==> src/rtl/aes_bist_pkg.sv <==
// Shared types and helpers for the AES known-answer self-test sequencer.
package aes_bist_pkg;

  localparam int AES_BLK_W     = 128;
  localparam int AES_KEY_MAX_W = 256;

  typedef enum logic [3:0] {
    IDLE,
    FETCH,
    LOAD,
    CRST,
    CSTART,
    WAIT,
    CHECK,
    NEXT,
    FINISH
  } bist_state_t;

  function automatic logic [1:0] key_w_to_mode(input int key_w);
    case (key_w)
      128:     return 2'd0;
      192:     return 2'd1;
      default: return 2'd2;
    endcase
  endfunction

  function automatic bit key_w_legal(input int key_w);
    return (key_w == 128) || (key_w == 192) || (key_w == 256);
  endfunction

endpackage

==> src/rtl/aes_bist_wdog.sv <==
// Phase watchdog: reloads on clear, counts down while enabled, flags expiry at zero.
module aes_bist_wdog #(
  parameter int TIMEOUT = 64
) (
  input  logic clk,
  input  logic reset_n,
  input  logic clear,
  input  logic en,
  output logic expire
);

  localparam int CW = $clog2(TIMEOUT);
  localparam logic [CW-1:0] LOAD_VAL = CW'(TIMEOUT - 1);

  logic [CW-1:0] count;

  always_ff @(posedge clk or negedge reset_n) begin
    if (!reset_n) begin
      count <= '0;
    end else if (clear) begin
      count <= LOAD_VAL;
    end else if (en && (count != '0)) begin
      count <= count - CW'(1);
    end
  end

  assign expire = en && (count == '0);

endmodule

==> src/rtl/aes_bist_ctrl.sv <==
// Known-answer BIST sequencer: walks a vector ROM, runs encipher then decipher on
// the AES core per entry and records pass/fail, error count and first failure.
module aes_bist_ctrl
  import aes_bist_pkg::*;
#(
  parameter int KEY_W        = 256,
  parameter int NUM_VEC      = 16,
  parameter int TIMEOUT      = 64,
  parameter int STOP_ON_FAIL = 0,
  localparam int AW = (NUM_VEC > 1) ? $clog2(NUM_VEC) : 1,
  localparam int EW = $clog2(NUM_VEC) + 2
) (
  input  logic                     clk,
  input  logic                     reset_n,
  input  logic                     run,
  output logic [AW-1:0]            vec_addr,
  input  logic [AES_BLK_W-1:0]     vec_pt,
  input  logic [AES_BLK_W-1:0]     vec_ct,
  input  logic [KEY_W-1:0]         vec_key,
  output logic                     core_reset,
  output logic                     core_start,
  output logic                     core_enc_dec,
  output logic [1:0]               core_mode,
  output logic [AES_KEY_MAX_W-1:0] core_key,
  output logic [AES_BLK_W-1:0]     core_data_in,
  input  logic [AES_BLK_W-1:0]     core_data_out,
  input  logic                     core_done,
  output logic                     busy,
  output logic                     done,
  output logic                     pass,
  output logic [EW-1:0]            err_count,
  output logic [AW-1:0]            fail_idx,
  output logic                     fail_phase,
  output logic                     timeout_flag
);

  if (!key_w_legal(KEY_W)) begin : g_key_w_check
    $error("aes_bist_ctrl: KEY_W must be 128, 192 or 256");
  end

  localparam bit STOP = (STOP_ON_FAIL != 0);

  bist_state_t          state;
  logic [AW-1:0]        idx;
  logic [AES_BLK_W-1:0] pt_r;
  logic [AES_BLK_W-1:0] ct_r;
  logic [AES_BLK_W-1:0] check_ref;
  logic                 mismatch;
  logic                 wdog_expire;
  logic                 log_err;

  assign core_mode = key_w_to_mode(KEY_W);

  // Encipher result is checked against ct, decipher result against pt.
  assign check_ref = core_enc_dec ? pt_r : ct_r;
  assign mismatch  = (core_data_out != check_ref);
  assign log_err   = ((state == CHECK) && mismatch) ||
                     ((state == WAIT) && !core_done && wdog_expire);

  aes_bist_wdog #(
    .TIMEOUT (TIMEOUT)
  ) u_wdog (
    .clk     (clk),
    .reset_n (reset_n),
    .clear   (state == CSTART),
    .en      (state == WAIT),
    .expire  (wdog_expire)
  );

  always_ff @(posedge clk or negedge reset_n) begin
    if (!reset_n) begin
      state        <= IDLE;
      idx          <= '0;
      pt_r         <= '0;
      ct_r         <= '0;
      vec_addr     <= '0;
      core_reset   <= 1'b1;
      core_start   <= 1'b0;
      core_enc_dec <= 1'b0;
      core_key     <= '0;
      core_data_in <= '0;
      busy         <= 1'b0;
      done         <= 1'b0;
      pass         <= 1'b0;
      err_count    <= '0;
      fail_idx     <= '0;
      fail_phase   <= 1'b0;
      timeout_flag <= 1'b0;
    end else begin
      core_reset <= 1'b0;
      core_start <= 1'b0;

      // Saturating error count; the first error pins down where it happened.
      if (log_err) begin
        if (!(&err_count)) err_count <= err_count + EW'(1);
        if (err_count == '0) begin
          fail_idx   <= idx;
          fail_phase <= core_enc_dec;
        end
      end

      case (state)
        IDLE: begin
          if (run) begin
            idx          <= '0;
            vec_addr     <= '0;
            err_count    <= '0;
            pass         <= 1'b0;
            done         <= 1'b0;
            timeout_flag <= 1'b0;
            fail_idx     <= '0;
            fail_phase   <= 1'b0;
            busy         <= 1'b1;
            state        <= FETCH;
          end
        end
        FETCH: begin
          vec_addr <= idx;
          state    <= LOAD;
        end
        LOAD: begin
          pt_r         <= vec_pt;
          ct_r         <= vec_ct;
          core_key     <= AES_KEY_MAX_W'(vec_key);
          core_data_in <= vec_pt;
          core_enc_dec <= 1'b0;
          core_reset   <= 1'b1;
          state        <= CRST;
        end
        CRST: begin
          core_start <= 1'b1;
          state      <= CSTART;
        end
        CSTART: begin
          state <= WAIT;
        end
        WAIT: begin
          if (core_done) begin
            state <= CHECK;
          end else if (wdog_expire) begin
            timeout_flag <= 1'b1;
            state        <= STOP ? FINISH : NEXT;
          end
        end
        CHECK: begin
          if (mismatch && STOP) begin
            state <= FINISH;
          end else if (!core_enc_dec) begin
            core_enc_dec <= 1'b1;
            core_data_in <= ct_r;
            core_reset   <= 1'b1;
            state        <= CRST;
          end else begin
            state <= NEXT;
          end
        end
        NEXT: begin
          if (idx == AW'(NUM_VEC - 1)) begin
            state <= FINISH;
          end else begin
            idx      <= idx + AW'(1);
            vec_addr <= idx + AW'(1);
            state    <= FETCH;
          end
        end
        FINISH: begin
          done  <= 1'b1;
          pass  <= (err_count == '0);
          busy  <= 1'b0;
          state <= IDLE;
        end
        default: state <= IDLE;
      endcase
    end
  end

endmodule

==> config.mk <==
export PLATFORM = ihp-sg13g2
export DESIGN_NAME = aes_bist_ctrl
export DESIGN_NICKNAME = d
export VERILOG_FILES = /design/src/rtl/aes_bist_pkg.sv /design/src/rtl/aes_bist_wdog.sv /design/src/rtl/aes_bist_ctrl.sv
export SDC_FILE = /design/constraint.sdc
export NUM_CORES = 1
export LEC_CHECK = 0
export ABC_AREA = 1
export BUFFER_PORTS_ARGS = -buffer_cell sg13g2_buf_2
export CAP_MARGIN = 40
export CORE_MARGIN = 24
export CORE_UTILIZATION = 56
export CTS_CLUSTER_SIZE = 6
export DETAILED_ROUTE_END_ITERATION = 12
export MAX_ROUTING_LAYER = Metal4
export PLACE_DENSITY_LB_ADDON = 0.12
export SLEW_MARGIN = 40
export SYNTH_ARGS = -nofsm -noshare
export SYNTH_HDL_FRONTEND = slang
export SYNTH_SLANG_ARGS = --single-unit
==> constraint.sdc <==
create_clock -name clk -period 2.33 [get_ports clk]
set_input_delay 0.1165 -clock clk [delete_from_list [all_inputs] [get_ports clk]]
set_output_delay 0.1165 -clock clk [all_outputs]
set_load 0.03 [all_outputs]
==> reports/qor.txt, run 1 <==
Tapcells - 0
Layout cell share with drive strength beyond 1 - 28.6%
Failing checks - fanout limit
Worst r2r src - core_enc_dec
Max-slew violations - 0
Outcome - finished with violations
Synth Instances - 2985
Flop2flop setup slack - 90 ps
GRT Metal4 Usage - 2.36%
Count leader, synth - dfrbpq_1
Max Cap Violations - 0
Nets - 5578
Top_reg_cell synth - dfrbpq_1
DIE WIDTH - 367 um
WP data required - 2610 ps
Core area - 99800 um^2
Cell area after layout - 83800 um^2
Vias in the first global route - 32226
HPWL Detailed - 144 mm
Antenna violations before repair - 4
Worst-skew pair later-pin latency - 400 ps
CTS tree - built
DRT Pass-1 Iters - 5
Worst Reg-to-Reg Cells - 19
Vias per cell - 6.73
Synthesized area per cell - 19.0 um^2
CTS Buffer Depth - 4
Final hold vios - 0
Port bufs - 1049
GPL Wtd Cong - 0.828
Part of the cycle the worst path needs - 96.1%
Leakage - 2000 nW
FILL cells - 2841
CP Max Fanout - 8
Yosys reg bits - 676
Clk root buf - buf_16
Setup TNS - 0 ps
Seq/Total Area, Yosys - 58.3%
Mapped Area - 56800 um^2
Crit Path Category - flop to flop
Metal2 usage - 50.9%
Synth Warn # - 1
Netlist cell types - 29
Area grow syn2layout - 47.5%
Fmax achieved - 447 MHz
DRT iter0 DRCs - 3325
Tmin final - 2240 ps
CP Launch Point - core_enc_dec
Critical Path AT - 2520 ps
Slew margin rel. - 78.3%
Crit. End Element - flop
Clock Pin Slew Worst Setup and Hold Paths - 20 ps
WL final - 221 mm
Worst hold path type - input port to async pin
Total grt overflow - 0
H-tree levels - 5
Busiest grt layer - Metal2
Worst setup SP type - flop
Measured slew at the worst slew-check pin - 544 ps
Area after DPL - 67300 um^2
Site Rows - 83
Routed len/inst - 44.7 um
Max-fanout violation count - 1
Final Setup Violations - 0
Num CTS Buffers - 162
Fin Clk Skew - 8.94 ps
Dpl ws - 118 ps
Largest net degree at the start of global routing - 17
Metal3 Use GR - 31.1%
I/O Pins - 1052
Die area - 134000 um^2
DR vias - 33327
Die height - 367 um
Area share of the largest cell type after synthesis - 58.3%
PD cells - 751 nW/um^2
First-pass GRT wire length - 301 mm
Area contributors post-synth - dfrbpq_1 (58%), mux2_1 (12%), nand2_1 (6.5%), nor2_1 (4.4%), a21oi_1 (3.9%)
Peak supply drop - 27.4 mV
Synth top cells by count - dfrbpq_1 (676), nand2_1 (509), mux2_1 (384), nor2_1 (345), a21oi_1 (245)
Antenna-violating nets left - 0
DRC - 0
Synthesized net count - 3629
Tot GR Track Use - 28.4%
PnR worst setup slack - 91.4 ps
Starting Density - 56.9%
CTS sink cnt - 676
Largest area contributor in the netlist - dfrbpq_1
## what timing repair did
action	in CTS	in global routing
setup endpoints to repair	0	11
hold buffers	515	0
hold endpoints to repair	634	0
setup buffers	0	1
gates resized for setup	0	22
## cells by family (layout without fill, tap and decap cells)
group                  count (synthesis)  after routing  share of synthesized area [%]
XOR/XNOR                              96             96                           2.45
multiplexers                         384            384                           12.3
AO/OA/AOI/OAI                        449            449                           7.21
other                                  2              6                         0.0255
AND/OR/NAND/NOR                     1028           1028                           14.0
flip-flops                           676            676                           58.3
buffers and inverters                350           2313                           5.73
## layout by cell type (no fill, tap or decap), types with 2 or more instances in the layout
cell,Yosys,final
a21o_1,5,5
a21oi_1,245,245
antennanp,0,4
buf_1,76,325
buf_16,17,178
buf_2,66,1098
buf_4,3,9
buf_8,13,12
dfrbpq_1,676,676
dlygate4sd3_1,0,515
inv_1,173,173
inv_2,1,2
mux2_1,384,384
nand2_1,509,502
nand2_2,71,78
nand2b_1,3,3
nand3_1,13,13
nand4_1,2,2
nor2_1,345,343
nor2_2,30,32
nor2b_1,21,21
nor3_1,28,27
nor4_1,4,4
o21ai_1,198,198
xnor2_1,96,96
## cell type report
type / count / area, um^2 / area share (%)
flip-flops and latches: 676 / 33100 / 39.5
clock buffers: 177 / 8030 / 9.58
repair buffers: 1960 / 21200 / 25.3
inverters: 175 / 983 / 1.17
multi-input cells: 1957 / 20500 / 24.4
clock inverters: 1 / 7.26 / 0.00866
tie cells: 2 / 14.5 / 0.0173
diodes: 4 / 21.8 / 0.0260
## final timing paths
| path | end |
|---|---|
| max in group asynchronous | core_key[11] |
| worst max register to register | err_count[3] |
| min in group clk | core_key[245] |
| worst max-delay path | err_count[3] |
| worst min register to register | vec_addr[0] |
| worst min-delay path | pt_r[124] |
## registers in the layout (all words and copies together), names as in the netlist
register	flops
timeout_flag	1
vec_addr	4
core_enc_dec	1
err_count	6
fail_idx	4
pass	1
done	1
pt_r	128
core_data_in	128
ct_r	128
u_wdog.count	6
idx	4
core_reset	1
core_start	1
busy	1
fail_phase	1
core_key	256
state	4
## power by group
part           internal (mW)  total (mW)  switching, mW
clock                   11.0        15.8           4.78
sequential              23.6        26.5           2.88
combinational           8.18        20.7           12.5
total                   42.8        62.9           20.1
## per-layer routing
layer / share of wire, % / wire length (um)
Metal2: 48 / 106000
Metal3: 43 / 94700
Metal4: 9.1 / 20200
Metal5: 0 / 0
## worst max-delay path, stage by stage, from the launching register on
cell and delay [ps]:
dfrbpq_1 210, buf_8 120, buf_4 140, buf_2 130
nand2_1 90, o21ai_1 150, xnor2_1 220, nand2_2 100
nor2_2 130, nand2_2 70, nor2_2 70, nand2_2 50
nor2_2 50, nand2_2 90, nand2_2 50, nand2_2 90
nand3_1 110, nor2_2 80, o21ai_1 120, nor2_2 60
## per-stage QoR
step                hold slack, ps  utilization, %  instances  power (mW)
floorplan                      214               -       2985        37.8
global placement               277            67.4       4254        44.0
detailed placement             281            67.4       4254        44.4
CTS                            120            83.9       4947        60.5
global route                   176            84.0       4952        64.6
finish                         223            84.0       4952        62.9
(Power assumes the default switching activity.)
==> run 2: changes to the inputs <==
==> constraint.sdc (replaced) <==
create_clock -name clk -period 2.6 [get_ports clk]
set_input_delay 0.13 -clock clk [delete_from_list [all_inputs] [get_ports clk]]
set_output_delay 0.13 -clock clk [all_outputs]
set_load 0.03 [all_outputs]
==> run 2 against run 1 <==
  * The run still ends with fanout limit unresolved
  * Highest routed layer unchanged
  * Power is 11% lower
  * Critical endpoint unchanged
  * Final cell count is 0.53% lower
  * Clock power shrank 11%
==> reports/qor.txt, run 2 (same netlist as run 1, synthesis figures left out) <==
Max reg flops - 256
Most frequent cells in the layout - buf_2 (1086), dfrbpq_1 (675), dlygate4sd3_1 (514)
Max-slew violations - 0
Worst setup SP type - flop
CTS sink cnt - 676
Layout cell share with drive strength beyond 1 - 28.1%
Area after DPL - 67000 um^2
Worst r2r src - core_enc_dec
Metal3 wire len - 94.6 mm
CTS Buffer Depth - 4
Cell area after layout - 83500 um^2
DRT iter0 DRCs - 3289
Fmax achieved - 415 MHz
DRT Pass-1 Iters - 5
Num CTS Buffers - 162
Leakage - 2010 nW
Top reg by flops - core_key
Worst Hold End - fail_idx[1]
RR Endpoint - err_count[3]
Metal2 wire length - 105 mm
Die area - 134000 um^2
Metal4 wire len - 19.7 mm
Largest net degree at the start of global routing - 17
I/O Pins - 1052
WP data required - 2870 ps
Tot GR Track Use - 28.3%
WL final - 219 mm
Most common cell after layout, fill and taps aside - buf_2
PD cells - 673 nW/um^2
Tmin final - 2410 ps
Crit Path Category - flop to flop
Clk root buf - buf_16
Postcts setup bufs - 0
Failing checks - fanout limit
Nets - 5554
Site Rows - 83
Worst-skew pair later-pin latency - 400 ps
DRC - 0
Antenna violations before repair - 2
Worst Reg-to-Reg Cells - 19
Final Setup Violations - 0
Worst hold margin - 285 ps
Final hold vios - 0
Flop2flop setup slack - 190 ps
Hold path depth - 2
Part of the cycle the worst path needs - 92.7%
FILL cells - 2888
Worst hold path type - flop to flop
First-pass GRT wire length - 300 mm
CP Max Fanout - 6
CTS tree - built
Routed len/inst - 44.6 um
Port bufs - 1049
Vias per cell - 6.72
GPL Wtd Cong - 0.834
Starting Density - 56.9%
Antenna-violating nets left - 0
Die height - 367 um
HPWL Detailed - 143 mm
Tapcells - 0
Area grow syn2layout - 46.9%
Max-fanout violation count - 1
Max Cap Violations - 0
Setup TNS - 0 ps
Total grt overflow - 0
DIE WIDTH - 367 um
Fin Clk Skew - 11.6 ps
Critical Path AT - 2680 ps
Core area - 99800 um^2
RSZ-0062 raised after global routing - no
Worst Hold Launch - fail_idx[1]
Clock Pin Slew Worst Setup and Hold Paths - 20 ps
Crit. End Element - flop
DR vias - 33111
Slew margin rel. - 82.4%
H-tree levels - 5
Vias in the first global route - 31969
Outcome - finished with violations
Peak supply drop - 26.7 mV
Measured slew at the worst slew-check pin - 442 ps
[run 2: cell types whose count changed in the layout (fill, tap and decap cells not counted), sizes merged]
cell,change
dlygate4sd3,-1
antennanp,-2
buf,-23
[run 2: power by group]
group | total [mW] | internal (mW) | switching, mW
registers | 23.7 | 21.1 | 2.57
logic | 18.3 | 7.23 | 11.1
clock network | 14.1 | 9.89 | 4.24
[run 2: layout make-up]
type	count	area, um^2	share of cell area [%]
Clock buffer	177	8030	9.62
Timing Repair Buffer	1936	20900	25.0
Antenna cell	2	10.9	0.0130
Tie cell	2	14.5	0.0174
Inverter	175	983	1.18
Multi-Input combinational cell	1957	20400	24.5
Sequential cell	676	33100	39.7
Clock inverter	1	7.26	0.00870
[run 2: timing repair]
| item | CTS | global route |
|---|---|---|
| setup endpoints to repair | 0 | 10 |
| hold buffers | 514 | 0 |
| resized for setup | 0 | 3 |
| hold endpoints to repair | 625 | 0 |
[run 2: metal layers]
layer / share of wire, % / GRT usage (%)
Metal4: 9.0 / 2.01
Metal5: 0 / -
Metal2: 48 / 50.9
Metal3: 43 / 31.2
[run 2: worst max-delay path by stage]
stage | cells past startpoint | start | end
final | 19 | core_enc_dec | err_count[3]
after global routing | 21 | core_enc_dec | err_count[4]
after CTS | 17 | core_enc_dec | fail_idx[3]
after detailed placement | 17 | core_enc_dec | fail_idx[3]
after global placement | 17 | core_enc_dec | fail_idx[1]
after floorplan | 19 | core_enc_dec | err_count[3]
[run 2: critical path, cell delays in order (launching register included)]
cell	delay, ps
dfrbpq_2	280
buf_2	160
buf_1	170
buf_1	180
nand2_1	100
o21ai_1	90
xnor2_1	130
nand2_2	90
nor2_2	140
nand2_2	70
nor2_2	70
nand2_2	50
nor2_2	50
nand2_2	100
nand2_2	50
nand2_2	120
nand3_1	150
nor2_2	100
o21ai_1	120
nor2_2	50
[run 2: per-stage QoR]
step,total power [mW],setup WS [ps],std cells,util (%)
after floorplan,33.9,903,2985,-
after global placement,39.4,198,4232,67.1
after detailed placement,39.7,181,4232,67.1
after CTS,54.1,176,4924,83.6
after global routing,57.7,27.9,4926,83.6
final,56.2,189,4926,83.6
